$ cat src/rtl/lcd_bus_monitor_if.sv
// lcdBus panel interface: pixel data plus panel timing strobes.
// The debug modport observes every signal without driving any.
interface lcdBus;
    logic [23:0] rgb;
    logic        d_clk;
    logic        disp_en;
    logic        hsync;
    logic        vsync;
    logic        d_en;

    modport debug (
        input rgb,
        input d_clk,
        input disp_en,
        input hsync,
        input vsync,
        input d_en
    );
endinterface

$ cat src/rtl/lcd_bus_monitor.sv
// Receive-side lcdBus monitor: frame/line reconstruction, geometry checks,
// and a valid/ready pixel FIFO fed from the synchronized panel signals.
module lcd_bus_monitor #(
    parameter int H_ACTIVE   = 800,
    parameter int V_ACTIVE   = 480,
    parameter int FIFO_DEPTH = 16
) (
    input  logic        clk,
    input  logic        rst,
    lcdBus.debug        lcd,
    input  logic        cap_en,
    input  logic        clr_status,
    output logic [23:0] pix_data,
    output logic        pix_sof,
    output logic        pix_eol,
    output logic        pix_valid,
    input  logic        pix_ready,
    output logic        frame_done,
    output logic        line_err,
    output logic        frame_err,
    output logic        overflow,
    output logic [11:0] last_line_len,
    output logic [11:0] last_frame_lines
);

    localparam int          AW      = $clog2(FIFO_DEPTH);
    localparam logic [11:0] H_LEN   = 12'(H_ACTIVE);
    localparam logic [11:0] H_LAST  = 12'(H_ACTIVE - 1);
    localparam logic [11:0] V_LEN   = 12'(V_ACTIVE);
    localparam logic [11:0] CNT_MAX = 12'hFFF;

    typedef enum logic [1:0] {
        IDLE,
        SEEK,
        FRAME
    } state_t;

    state_t state, state_nx;

    logic [28:0] bus_s1, bus_s2;
    logic        dclk_s3;
    logic [23:0] rgb_s;
    logic        dclk_s, disp_s, hs_s, vs_s, den_s;

    logic        prev_den, prev_vs;
    logic [11:0] px_cnt, line_cnt;
    logic [11:0] px_inc, line_nx;

    logic ev, run, vs_fall, frame_ev;
    logic wr_req, line_end, frame_chk;
    logic wr_sof, wr_eol;
    logic line_set, frame_set, ovf_set;

    logic [25:0] mem [FIFO_DEPTH];
    logic [AW:0] wr_ptr, rd_ptr;
    logic [25:0] head;
    logic        empty, full, push, pop;

    assign {rgb_s, dclk_s, disp_s, hs_s, vs_s, den_s} = bus_s2;

    // hsync is synchronized with the rest of the bus but never drives capture
    assign ev       = dclk_s & ~dclk_s3 & (hs_s | ~hs_s);
    assign run      = cap_en & disp_s;
    assign vs_fall  = ev & prev_vs & ~vs_s;
    assign frame_ev = (state == FRAME) & run & ev;
    assign wr_req   = frame_ev & den_s;
    assign line_end = frame_ev & ~den_s & prev_den;
    assign frame_chk = frame_ev & vs_fall;

    assign px_inc  = (px_cnt == CNT_MAX) ? px_cnt : px_cnt + 12'd1;
    assign line_nx = (line_end && line_cnt != CNT_MAX)
                   ? line_cnt + 12'd1 : line_cnt;

    assign wr_sof = (line_cnt == 12'd0) && (px_cnt == 12'd0);
    assign wr_eol = (px_cnt == H_LAST);

    assign empty = (wr_ptr == rd_ptr);
    assign full  = (wr_ptr == {~rd_ptr[AW], rd_ptr[AW-1:0]});
    assign pop   = ~empty & pix_ready;
    assign push  = wr_req & (~full | pop);
    assign head  = mem[rd_ptr[AW-1:0]];

    assign pix_valid = ~empty;
    assign pix_data  = empty ? 24'd0 : head[23:0];
    assign pix_sof   = ~empty & head[25];
    assign pix_eol   = ~empty & head[24];

    assign line_set  = line_end & (px_cnt != H_LEN);
    assign frame_set = frame_chk & (line_nx != V_LEN);
    assign ovf_set   = wr_req & full & ~pop;

    always_comb begin
        state_nx = state;
        unique case (state)
            IDLE:    if (run) state_nx = SEEK;
            SEEK:    if (vs_fall) state_nx = FRAME;
            FRAME:   state_nx = FRAME;
            default: state_nx = IDLE;
        endcase
        if (!run) state_nx = IDLE;
    end

    always_ff @(posedge clk or posedge rst) begin
        if (rst) begin
            state <= IDLE;
        end else begin
            state <= state_nx;
        end
    end

    always_ff @(posedge clk or posedge rst) begin
        if (rst) begin
            bus_s1   <= '0;
            bus_s2   <= '0;
            dclk_s3  <= 1'b0;
            prev_den <= 1'b0;
            prev_vs  <= 1'b0;
        end else begin
            bus_s1 <= {lcd.rgb, lcd.d_clk, lcd.disp_en,
                       lcd.hsync, lcd.vsync, lcd.d_en};
            bus_s2  <= bus_s1;
            dclk_s3 <= dclk_s;
            if (ev) begin
                prev_den <= den_s;
                prev_vs  <= vs_s;
            end
        end
    end

    always_ff @(posedge clk or posedge rst) begin
        if (rst) begin
            px_cnt           <= '0;
            line_cnt         <= '0;
            last_line_len    <= '0;
            last_frame_lines <= '0;
            frame_done       <= 1'b0;
        end else begin
            frame_done <= frame_chk;
            if (state == IDLE || !run) begin
                px_cnt   <= '0;
                line_cnt <= '0;
            end else if (frame_ev) begin
                if (den_s) px_cnt <= px_inc;
                else if (line_end) px_cnt <= '0;
                if (line_end) last_line_len <= px_cnt;
                // a new frame always restarts at line 0, pixel 0
                if (frame_chk) begin
                    last_frame_lines <= line_nx;
                    line_cnt         <= '0;
                    px_cnt           <= '0;
                end else begin
                    line_cnt <= line_nx;
                end
            end
        end
    end

    always_ff @(posedge clk or posedge rst) begin
        if (rst) begin
            line_err  <= 1'b0;
            frame_err <= 1'b0;
            overflow  <= 1'b0;
        end else begin
            line_err  <= line_set  | (line_err  & ~clr_status);
            frame_err <= frame_set | (frame_err & ~clr_status);
            overflow  <= ovf_set   | (overflow  & ~clr_status);
        end
    end

    always_ff @(posedge clk or posedge rst) begin
        if (rst) begin
            wr_ptr <= '0;
            rd_ptr <= '0;
        end else begin
            if (push) wr_ptr <= wr_ptr + 1'b1;
            if (pop)  rd_ptr <= rd_ptr + 1'b1;
        end
    end

    always_ff @(posedge clk) begin
        if (push) mem[wr_ptr[AW-1:0]] <= {wr_sof, wr_eol, rgb_s};
    end

endmodule

$ cat src/flat_wrapper.sv
// flat-port wrapper written by rule: the top's interface ports become plain ports
module lcd_bus_monitor_flat 
#(
    parameter int H_ACTIVE   = 800,
    parameter int V_ACTIVE   = 480,
    parameter int FIFO_DEPTH = 16
)
  (clk, rst, cap_en, clr_status, pix_data, pix_sof, pix_eol, pix_valid, pix_ready, frame_done, line_err, frame_err, overflow, last_line_len, last_frame_lines, lcd_rgb, lcd_d_clk, lcd_disp_en, lcd_hsync, lcd_vsync, lcd_d_en);
  lcdBus lcd_i ();
  input  logic clk;
  input  logic rst;
  input  logic cap_en;
  input  logic clr_status;
  output logic [23:0] pix_data;
  output logic pix_sof;
  output logic pix_eol;
  output logic pix_valid;
  input  logic pix_ready;
  output logic frame_done;
  output logic line_err;
  output logic frame_err;
  output logic overflow;
  output logic [11:0] last_line_len;
  output logic [11:0] last_frame_lines;
  input wire logic [$bits(lcd_i.rgb)-1:0] lcd_rgb;
  input wire logic [$bits(lcd_i.d_clk)-1:0] lcd_d_clk;
  input wire logic [$bits(lcd_i.disp_en)-1:0] lcd_disp_en;
  input wire logic [$bits(lcd_i.hsync)-1:0] lcd_hsync;
  input wire logic [$bits(lcd_i.vsync)-1:0] lcd_vsync;
  input wire logic [$bits(lcd_i.d_en)-1:0] lcd_d_en;
  assign lcd_i.rgb = lcd_rgb;
  assign lcd_i.d_clk = lcd_d_clk;
  assign lcd_i.disp_en = lcd_disp_en;
  assign lcd_i.hsync = lcd_hsync;
  assign lcd_i.vsync = lcd_vsync;
  assign lcd_i.d_en = lcd_d_en;
  lcd_bus_monitor #(.H_ACTIVE(H_ACTIVE), .V_ACTIVE(V_ACTIVE), .FIFO_DEPTH(FIFO_DEPTH)) u_core (.clk(clk), .rst(rst), .lcd(lcd_i), .cap_en(cap_en), .clr_status(clr_status), .pix_data(pix_data), .pix_sof(pix_sof), .pix_eol(pix_eol), .pix_valid(pix_valid), .pix_ready(pix_ready), .frame_done(frame_done), .line_err(line_err), .frame_err(frame_err), .overflow(overflow), .last_line_len(last_line_len), .last_frame_lines(last_frame_lines));
endmodule
$ cat config.mk
export PLATFORM = ihp-sg13g2
export DESIGN_NAME = lcd_bus_monitor_flat
export DESIGN_NICKNAME = d
export VERILOG_FILES = /design/src/rtl/lcd_bus_monitor_if.sv /design/src/rtl/lcd_bus_monitor.sv /design/src/flat_wrapper.sv
export SDC_FILE = /design/constraint.sdc
export NUM_CORES = 1
export LEC_CHECK = 0
export BUFFER_PORTS_ARGS = -buffer_cell sg13g2_buf_1
export CELL_PAD_IN_SITES_DETAIL_PLACEMENT = 0
export CELL_PAD_IN_SITES_GLOBAL_PLACEMENT = 2
export CORE_UTILIZATION = 31
export CTS_CLUSTER_DIAMETER = 120
export DETAILED_ROUTE_END_ITERATION = 8
export HOLD_SLACK_MARGIN = 0.03
export PLACE_DENSITY = 0.62
export RECOVER_POWER = 50
export SKIP_LAST_GASP = 1
export SLEW_MARGIN = 20
export SYNTH_ARGS = -nofsm -noshare
export SYNTH_HDL_FRONTEND = slang
export SYNTH_SLANG_ARGS = --single-unit
$ cat constraint.sdc
create_clock -name clk -period 7 [get_ports clk]
set_input_delay 1.05 -clock clk [delete_from_list [all_inputs] [get_ports clk]]
set_output_delay 1.05 -clock clk [all_outputs]
set_load 0.01 [all_outputs]
== Yosys cells after proc, flatten, opt, wreduce, memory -nomap -nowiden ==
Memory sizes are Yosys's and may differ from the RTL's.
Cells that the tools add are included.

* Word-level logic and storage cells: 94
* Memories: 1
* Memory bits (writable): 416
* Output and inout port bits: 55
* Bits in registers: 125
* Input port bits: 34

* Add/subtract/negate cells: 4
* Eq/ne operators: 11
* Reduce and logical (&&, ||, !) cells: 12
* Mux-type cells: 16
* Bitwise operators: 34

{| class="wikitable"
|+ Memory list
! memory !! words !! bits a word !! read ports !! clocked after memory_dff !! wr ports !! RTL line !! RTL
|-
| u_core.mem || 16 || 26 || 1 || 0 || 1 || lcd_bus_monitor.sv:54 || <nowiki>logic [25:0] mem [FIFO_DEPTH];</nowiki>
|}

{| class="wikitable"
|+ Operator list
! operator !! number
|-
| two-way mux 12 bit || 10
|-
| adder 12 x 1 -> 12 bit, second input constant || 2
|-
| logical NOT 12 bit || 2
|-
| two-way mux 24 bit || 1
|-
| bitwise AND 1 bit || 21
|-
| equality test 12 x 10 -> 1 bit, second input constant || 1
|-
| equality test 12 bit, second input constant || 1
|-
| != test 12 x 10 -> 1 bit, second input constant || 1
|-
| != test 12 bit, second input constant || 1
|-
| != test 12 x 9 -> 1 bit, second input constant || 1
|-
| adder 5 x 1 -> 5 bit, second input constant || 2
|-
| equality test 5 bit || 2
|-
| NOT 1 bit || 9
|-
| AND reduction 3 bit || 3
|-
| case mux 2 bit (3 select lines) || 1
|-
| two-way mux 2 bit || 2
|-
| != test 4 bit, second input constant || 1
|-
| OR 1 bit || 4
|-
| nonzero test 4 bit || 1
|-
| != test 3 bit, second input constant || 1
|-
| equality test 2 x 1 -> 1 bit, second input constant || 1
|-
| equality test 2 bit, second input constant || 1
|-
| logical AND 1 bit || 2
|-
| logical NOT 2 bit || 1
|-
| 4 further kinds || 5
|}

== Logic depth before layout (Yosys ltp) ==
Gate-level depths: netlist (run 1).

* Word-level depth: 10
* Mapped depth: 11

== Worst setup path after synthesis (run 1) ==
OpenSTA, ideal clock, no wires.

* Path type: reg-to-output
* From: register u_core.rd_ptr[0]
* To: output pix_data[10]
* Arrival: 1.255 ns
* Setup slack: 4.695 ns
* Stages on the path, launching flop included: 7
* Data required time: 5.950 ns
* Path through: dfrbpq_1 buf_2 buf_2 buf_2 mux4_1 mux4_1 and2_1

* Cells in the longest elaborated chain, start to end: 2
* Elaborated cells between the ends (all ways): 3
* Those cells by class: eq/ne (1); mux (1); memory (1)

{| class="wikitable"
|+ Ends and longest elaborated chain
! what !! RTL line !! RTL
|-
| start: declaration || lcd_bus_monitor.sv:55 || <nowiki>logic [AW:0] wr_ptr, rd_ptr;</nowiki>
|-
| start signal: assignment || lcd_bus_monitor.sv:176 || <nowiki>if (pop) rd_ptr <= rd_ptr + 1'b1;</nowiki>
|-
| memory read (16 x 26 bit) or equality test 5 bit (tied branches) || - ||
|-
| two-way mux 24 bit * || lcd_bus_monitor.sv:84 || <nowiki>assign pix_data = empty ? 24'd0 : head[23:0];</nowiki>
|-
| end: declaration || flat_wrapper.sv:14 || <nowiki>output logic [23:0] pix_data;</nowiki>
|}

Mark *: on every way between the ends. The rest lies on a longest branch, timed or not.

== Final worst setup path (run 1) ==
* From: register u_core.rd_ptr[1]
* To: output pix_data[5]

The elaborated chain is that of the path after synthesis.

==> impl_results.md, run 1 <==
- Root Driver: buf_16
- Wire per inst: about 37 microns
- Area delta synth->final: 15.48%
- DRC: 0
- Post-CTS setup buffers: 0
- Cell variety after synth: 38
- Metal4 routed WL: ~440 microns
- Leak: roughly 6000 nW
- Max Buffers Root-to-Sink: 3
- Wire length on Metal2: ~43 mm
- Post-synth top flop: dfrbpq_1
- Nets: about 2,200
- Startpoint types: flop
- Global placement routability congestion: approximately 0.47
- Synthesized flop and latch total: 539
- Slew HR: 0.6121
- Die Y: around 410 microns
- Setup CP Type: flop to output port
- Detailed Place HPWL: roughly 60 mm
- Worst Max-Slew Pin Slew: about 0.97 ns
- Fill count: around 8,500
- CTS H-tree depth: 4
- Max-Cap Viols: 0
- Worst-path clk slew: 0.02 ns
- Metal3 wire len: just under 40 mm
- Final worst clock skew: just under 0.009 ns
- Die width: a little over 400 microns
- Total number of vias: roughly 13,000
- CP arrival: about 2.7 ns
- Vias per cell: roughly 6.1
- Post_cts resized: 0
- CTS Sinks: approximately 540
- Tap Cells: 0
- Avg Inst Size Synth: about 28 sq um
- RSZ-0062 raised after global routing: no
- Most common cell after layout, fill and taps aside: dfrbpq_1
- Row cnt: between 90 and 100
- DR pass1 iterations: 4
- Initial antenna violation count: 0
- DRT antenna net count: 0
- Data required, critical path: approximately 6 ns
- PwrDens: around 160 nW/um^2
- Number of global-route vias before repair: about 15,000
- CP Capture Type: output port
- Final hold vios: 0
- Worst vdd rail ir drop: between 4000 and 5000 uV
- Input/output buffers: 87
- Post-synthesis sequential area ratio: 0.5937
- Final setup vio count: 0
- Status: finished, violations left
- Power Total: about 8.4 mW
- Yosys warnings: 1
- Final wirelength: between 80 and 90 mm
- FF+latch area: 26,410 sq um
- Gr ovfl total: 0
- Global-route wire length before repair: 121.3 mm
- Worst-skew pair later-pin latency: 0.34 ns
- ANT cells: 0
- Total Routing Usage GR: 0.06268
- Worst-path fanout max: 8
- Mapped cell area: ~44,000 sq um
- Count of hold-fix buffers inserted at cts: 0
- Total CTS buffers: 85
- Max-fanout violation count: 1
- Largest net degree at the start of global routing: 17
- Starting Density: 0.3142
- Die area: approximately 170,000 sq um
- CTS tree: done
- Crit share post-route: 0.5398
- Syn Inst Count: 1,615
- Max Fclk: ~0.26 GHz
- Core ar.: 141,500 sq um
- Max-slew violations: 0
- I/O pin count: about 90
- Failing checks: fanout limit
- Setup TNS: 0 ns
- Commonest non-fill, non-tap cells in the layout: dfrbpq_1, tiehi, mux2_1, buf_1, mux4_1
- Share of cells above drive strength 1: 0.04665
- Min Tclk post-route: about 3.8 ns
- Multi-input gate area: around 15,000 sq um
- Iter 0 DRT Violations: roughly 490
- Hold Crit Class: flop to flop
==> cells by family after synthesis <==
family          share of synthesized area
flops                              0.5937
buf+inv                           0.05703
other cells                     0.0001632
simple gates                      0.04569
compound gates                    0.01946
mux                                0.2745
xor+xnor                         0.009464
==> per-stage QoR <==
| step | instance area [sq um] | setup slack, ns | instances | hold slack [ns] | util |
|---|---|---|---|---|---|
| after floorplan | 47490 | 3.637 | 2030 | 0.1836 | - |
| after global placement | 47010 | 3.462 | 2109 | 0.1843 | 0.3321 |
| after detailed placement | 47010 | 3.454 | 2109 | 0.1842 | 0.3321 |
| after CTS | 51430 | 3.090 | 2208 | 0.1857 | 0.3633 |
| after global routing | 51360 | 2.937 | 2208 | 0.1924 | 0.3629 |
| final | 51360 | 3.222 | 2208 | 0.1899 | 0.3629 |
==> Yosys cell counts, types with 13 or more instances <==
master | number | area [sq um]
nand2_1 | 61 | 442.7
a21oi_1 | 23 | 208.7
and2_1 | 34 | 308.4
xnor2_1 | 15 | 217.7
nand4_1 | 19 | 206.8
xor2_1 | 14 | 203.2
buf_1 | 89 | 645.9
nor2_1 | 24 | 174.2
nand3_1 | 13 | 117.9
o21ai_1 | 57 | 517.1
buf_4 | 30 | 435.5
mux2_1 | 400 | 7258
dfrbpq_1 | 539 | 26400
buf_2 | 35 | 317.5
mux4_1 | 130 | 4953
buf_8 | 38 | 896.3
==> per-layer routing <==
layer,global-route usage,part of all wire,vias up
Metal5,0,0,-
Metal4,0.00007304,0.0053,0
Metal3,0.1086,0.47,74
Metal2,0.1448,0.52,6271
Metal1,-,-,7141
==> registers in the layout, summed over array words and instances (netlist names), 2 cells and up <==
register                 cells
u_core.wr_ptr                5
u_core.bus_s2               28
u_core.last_line_len        12
u_core.line_cnt             12
u_core.state                 2
u_core.last_frame_lines     12
u_core.bus_s1               28
u_core.rd_ptr                5
u_core.mem                 416
u_core.px_cnt               12
==> power by group <==
group / switching, mW / internal [mW]
clock network: 0.972 / 2.01
logic: 0.415 / 0.822
registers: 0.0228 / 4.20
==> critical path, cell delays in order (launching register included) <==
cell	delay (ns)
dfrbpq_1	0.28
buf_1	0.32
buf_1	0.29
buf_1	0.31
buf_1	0.29
buf_1	0.30
mux4_1	0.21
mux4_1	0.22
and2_1	0.09
buf_1	0.09
==> final cells by class <==
class | instances | area share
flip-flops and latches | 539 | 0.5141
multi-input cells | 868 | 0.3011
clock buffers | 97 | 0.08566
tie cells | 416 | 0.05878
repair buffers | 275 | 0.03886
inverters | 11 | 0.001166
clock inverters | 2 | 0.0003179
==> final timing paths <==
| kind | startpoint | slack [ns] | to | cells past startpoint |
|---|---|---|---|---|
| setup / recovery | u_core.rd_ptr[1]$_DFFE_PP0P_ | 3.22 | pix_data[5] | 9 |
| setup reg to reg | u_core.bus_s2[4]$_DFF_PP0_ | 4.24 | u_core.mem[0][8]$_DFFE_PP_ | 8 |
| hold reg to reg | u_core.bus_s1[17]$_DFF_PP0_ | 0.19 | u_core.bus_s2[17]$_DFF_PP0_ | 0 |
| min in group asynchronous | rst | 1.07 | u_core.bus_s1[23]$_DFF_PP0_ | 2 |
| max in group asynchronous | rst | 4.69 | u_core.dclk_s3$_DFF_PP0_ | 7 |
| hold / removal | u_core.bus_s1[17]$_DFF_PP0_ | 0.19 | u_core.bus_s2[17]$_DFF_PP0_ | 0 |
No activity file was read; power rests on OpenSTA's default activity.
==> run 2, diff against run 1 <==
Settings changed: ABC_AREA set to 1, PLACE_DENSITY 0.62 to 0.7.
Clock period 7 ns to 3.1 ns, I/O delays scaled along.
==> impl_results.md, run 2 <==
- Status: finished, violations left
- Failing checks: fanout limit
- Setup slack after layout: 0.3866 ns
- Total CTS buffers: 86
- Max-slew violations: 0
- Final hold vios: 0
- Vias per cell: approximately 5.8
- Row cnt: 99
- Post-synth top area share: 0.5940
- Final setup vio count: 0
- CTS H-tree depth: 4
- DRT antenna net count: 0
- Final wirelength: 97.69 mm
- Cell variety after synth: 31
- Worst Max-Slew Pin Slew: between 0.5 and 0.6 ns
- # placed instances: 3,179
- RSZ-0062 raised after global routing: no
- CTS Sinks: 539
- DR pass1 iterations: 5
- Starting Density: 0.3141
- Synth area leaders: dfrbpq_1, o21ai_1, nand2_1
- Setup TNS: 0 ns
- Top-count cell post-synth: nand2_1
- Post-CTS setup buffers: 0
- Syn Inst Count: 2,568
- Finished Layout Cells: approximately 3,300
- Setup CP Type: flop to output port
- CP Capture Type: output port
- Worst reg2reg path depth: 11
- Leading cell types by count after synthesis: nand2_1, dfrbpq_1, o21ai_1
- Largest net degree at the start of global routing: 17
- Iter 0 DRT Violations: between 600 and 700
- Synthesized flop and latch total: about 540
- Hold Crit Class: flop to flop
- Register-to-Register Setup Slack: around 0.70 ns
- Slew HR: 0.7976
- Worst-path fanout max: 8
- Max Buffers Root-to-Sink: 3
- Max Fclk: between 0.3 and 0.4 GHz
- Most common cell after layout, fill and taps aside: nand2_1
- Gr ovfl total: 0
- RR Startpoint: u_core.bus_s2[4]$_DFF_PP0_
- Leak: 5814 nW
- Post-synth top flop: dfrbpq_1
- Number of flip-flops in the largest register: 416
- Hold_sp: u_core.bus_s1[5]$_DFF_PP0_
- Wire length on Metal2: 51.60 mm
- Worst reg2reg path endpoint: u_core.mem[7][19]$_DFFE_PP_
- Post-synthesis sequential area ratio: 0.5940
- Worst Hold Path EP: u_core.bus_s2[5]$_DFF_PP0_
- Count of hold-fix buffers inserted at cts: 0
- Final worst clock skew: 0.01423 ns
- Total Routing Usage GR: 0.07348
- Input/output buffers: just under 90
- Min Tclk post-route: around 2.7 ns
- Global-route wire length before repair: approximately 150 mm
- Total number of vias: approximately 19,000
- Root Driver: buf_16
- Nets: between 3,000 and 4,000
- Area delta synth->final: 17.70%
- Worst-path clk slew: 0.02 ns
- Tap Cells: 0
- Commonest non-fill, non-tap cells in the layout: nand2_1, dfrbpq_1, o21ai_1, tiehi, buf_1
- Post_cts resized: 0
- ANT cells: 0
- CP arrival: 2.25 ns
- Avg Inst Size Synth: approximately 17 sq um
- Number of global-route vias before repair: around 20,000
- I/O pin count: 89
- Metal4 routed WL: about 1.1 mm
- Mapped cell area: ~44,000 sq um
- Wire per inst: around 30 microns
- Max-Cap Viols: 0
- PwrDens: about 370 nW/um^2
- Cell accounting for the most synthesized area: dfrbpq_1
- Worst slack, placed: between 0.5 and 0.6 ns
- Die area: 171,100 sq um
- Die width: just over 400 microns
- Power Total: 19.60 mW
- DRC: 0
- Global placement routability congestion: 0.4709
- Initial antenna violation count: 0
- Metal3 wire len: 44.89 mm
- Crit share post-route: 0.8753
- Share of cells above drive strength 1: 0.03995
- Worst vdd rail ir drop: 7000 uV
- Data required, critical path: roughly 2.6 ns
- Detailed Place HPWL: approximately 74 mm
- Core ar.: ~140,000 sq um
- Worst-skew pair later-pin latency: about 0.34 ns
- Worst hold path depth: 0
- Hold WS: about 0.19 ns
- Die Y: ~410 microns
- Startpoint types: flop
- CTS tree: done
- Max-fanout violation count: 1
- Yosys warnings: 1
## run 2: report_power, final
part / switching, mW / internal [mW]
Clock: 2.22 / 4.63
Sequential: 0.0450 / 9.51
Combinational: 2.26 / 0.924
Total: 4.53 / 15.1
## run 2: layout make-up
class                   instances  area [sq um]
clock inverters                 1         5.443
flip-flops and latches        539         26410
fillers                      9042         89220
clock buffers                  99          4491
multi-input cells            1708         14750
inverters                      98         540.7
repair buffers                418          3115
tie cells                     416          3019
## run 2: cell families (layout without fill, tap and decap cells)
group,Yosys count,count (layout),share of synthesized area
other,1,416,0.0001633
AND/OR/NAND/NOR,994,994,0.1796
flip-flops,539,539,0.5940
AO/OA/AOI/OAI,692,692,0.1451
XOR/XNOR,17,17,0.005551
buffers and inverters,320,616,0.07347
multiplexers,5,5,0.002041
## run 2: critical path: stages, from the launching register on
cell	delay, ns
dfrbpq_1	0.25
inv_1	0.19
nor2_1	0.21
buf_1	0.24
buf_1	0.25
a22oi_1	0.13
a21oi_1	0.09
nor3_1	0.06
nor3_1	0.30
buf_1	0.18
## run 2: worst max path at each step
stage                                            start                     endpoint  slack, ns  depth (start not counted)
after floorplan                                    rst   u_core.bus_s1[0]$_DFF_PP0_       0.32                          1
after global placement    u_core.rd_ptr[0]$_DFFE_PP0P_                 pix_data[19]       0.63                          9
after detailed placement                        cap_en  u_core.mem[6][13]$_DFFE_PP_       0.59                         13
after CTS                 u_core.rd_ptr[0]$_DFFE_PP0P_                 pix_data[19]       0.22                          9
after global routing      u_core.rd_ptr[0]$_DFFE_PP0P_                 pix_data[19]       0.06                          9
final                     u_core.rd_ptr[1]$_DFFE_PP0P_                 pix_data[19]       0.39                          9
## run 2: stage by stage
stage               cell area (sq um)  utilization
global route                    52320       0.3697
global placement                47900       0.3384
detailed placement              47900       0.3384
floorplan                       47470            -
CTS                             52390       0.3701
finish                          52320       0.3697
## run 2: layer usage
metal	share of wire	vias to the layer above	global-route usage
Metal1	-	10010	-
Metal2	0.53	8820	0.1720
Metal3	0.46	195	0.1256
Metal4	0.011	6	0
Metal5	0.00077	-	0
==> run 3, diff against run 2 <==
Settings changed: CORE_MARGIN set to 20.
==> impl_results.md, run 3 (synthesis gave the netlist of run 2 again) <==
- # placed instances: between 3,000 and 4,000
- CTS Sinks: 539
- Setup TNS: 0 ns
- Fill count: ~9,000
- I/O pin count: around 90
- Largest net degree at the start of global routing: 17
- Post_cts resized: 0
- Count of hold-fix buffers inserted at cts: 0
- Slew HR: 0.7807
- Worst-skew pair later-pin latency: 0.34 ns
- DR pass1 iterations: 4
- Finished Layout Cells: between 3,000 and 4,000
- Area delta synth->final: 17.76%
- Wire per inst: between 30 and 40 microns
- Initial antenna violation count: 0
- Max Fclk: 0.3645 GHz
- CTS tree: done
- Detailed Place HPWL: between 70 and 80 mm
- CP arrival: around 2.3 ns
- DRC: 0
- Status: finished, violations left
- Clock network power share: 0.347
- Nets: around 3,300
- Starting Density: 0.3141
- Sw Ratio: 0.2355
- Max-Cap Viols: 0
- Hold Crit Class: flop to flop
- Worst-path clk slew: roughly 0.02 ns
- Power Total: between 15 and 20 mW
- Seq pwr share: 0.487
- CP Capture Type: output port
- Commonest non-fill, non-tap cells in the layout: nand2_1, dfrbpq_1, o21ai_1, tiehi, buf_1
- Min Tclk post-route: 2.744 ns
- Final wirelength: about 100 mm
- Die area: roughly 180,000 sq um
- Number of flip-flops in the largest register: 416
- Crit share post-route: 0.8850
- Hold WS: 0.1906 ns
- Global placement routability congestion: 0.4945
- Most common cell after layout, fill and taps aside: nand2_1
- Startpoint types: flop
- PwrDens: 375.0 nW/um^2
- Setup CP Type: flop to output port
- Input/output buffers: 87
- RSZ-0062 raised after global routing: no
- Number of global-route vias before repair: ~20,000
- Worst-path fanout max: 8
- Placement Cell Area: approximately 48,000 sq um
- Die width: between 400 and 500 microns
- CTS H-tree depth: 4
- Max-fanout violation count: 1
- Vias per cell: 5.844
- Data required, critical path: 2.63 ns
- Worst Max-Slew Pin Slew: ~0.55 ns
- ANT cells: 0
- Final worst clock skew: around 0.0084 ns
- Net Sw Power: 4.624 mW
- Final Util: 0.3698
- Comb pwr share: 0.166
- Row cnt: just under 100
- Setup slack after layout: between 0.3 and 0.4 ns
- Post-CTS setup buffers: 0
- Internal power: between 15 and 20 mW
- Final setup vio count: 0
- Final hold vios: 0
- Worst slack, placed: 0.5700 ns
- Global-route wire length before repair: between 100 and 150 mm
- Total Routing Usage GR: 0.07322
- Die Y: 418.7 microns
- Tap Cells: 0
- Post-route design area: ~52,000 sq um
- Worst vdd rail ir drop: around 8600 uV
- Max-slew violations: 0
- Gr ovfl total: 0
- Root Driver: buf_16
- DRT antenna net count: 0
- Share of cells above drive strength 1: 0.04323
- Leak: just under 6000 nW
- Core ar.: 141,500 sq um
- Failing checks: fanout limit
- Total CTS buffers: 85
- Max Buffers Root-to-Sink: 3
- Total number of vias: 19,200
- Iter 0 DRT Violations: between 700 and 800
run 3: cell types whose count changed in the layout (fill, tap and decap cells not counted):
cell and delta:
buf_1 -4, nand2_1 -1, buf_8 +4, inv_4 -1, nand2_2 +1, inv_2 +1
buf_4 -4, buf_2 +12, buf_16 -2
run 3: path summary, 6_finish.rpt:
path                                         startpoint  cells after the start  slack [ns]                              end
setup / recovery           u_core.rd_ptr[1]$_DFFE_PP0P_                     10        0.36                     pix_data[13]
hold / removal              u_core.bus_s1[21]$_DFF_PP0_                      0        0.19      u_core.bus_s2[21]$_DFF_PP0_
setup reg to reg           u_core.rd_ptr[2]$_DFFE_PP0P_                     13        0.71      u_core.mem[8][17]$_DFFE_PP_
hold reg to reg             u_core.bus_s1[21]$_DFF_PP0_                      0        0.19      u_core.bus_s2[21]$_DFF_PP0_
max in group asynchronous                           rst                      5        1.71     u_core.wr_ptr[1]$_DFFE_PP0P_
min in group asynchronous                           rst                      2        0.59  u_core.line_cnt[10]$_DFFE_PP0P_
run 3: cell type report:
| type | instances | area (sq um) | area share |
|---|---|---|---|
| inverter | 98 | 535.2 | 0.01022 |
| multi-input combinational | 1708 | 14750 | 0.2818 |
| tie | 416 | 3019 | 0.05767 |
| clock inverter | 1 | 7.258 | 0.0001386 |
| sequential | 539 | 26410 | 0.5044 |
| clock buffer | 98 | 4424 | 0.08450 |
| timing repair buffer | 425 | 3208 | 0.06128 |
run 3: per-layer routing:
metal / global-route usage / vias up / routed length (microns)
Metal5: 0 / - / 50
Metal4: 0.0002370 / 3 / 1757
Metal3: 0.1251 / 242 / 46430
Metal2: 0.1715 / 8929 / 51580
Metal1: - / 10030 / -
run 3: worst max-delay path: stages (launching register included):
cell      delay, ns
dfrbpq_1       0.31
inv_1          0.24
nor2_1         0.15
buf_1          0.23
buf_1          0.28
buf_1          0.20
a22oi_1        0.11
a21oi_1        0.09
nor3_1         0.05
nor3_1         0.15
buf_1          0.13
run 3: power groups by stage:
stage                     clock network, mW  registers (mW)  logic [mW]
final                                  6.81            9.57        3.26
after global routing                   7.14            9.57        3.71
after CTS                              6.89            9.57        3.32
after detailed placement                  0            9.64        3.31
after global placement                    0            9.64        3.33
after floorplan                           0            9.62        1.83
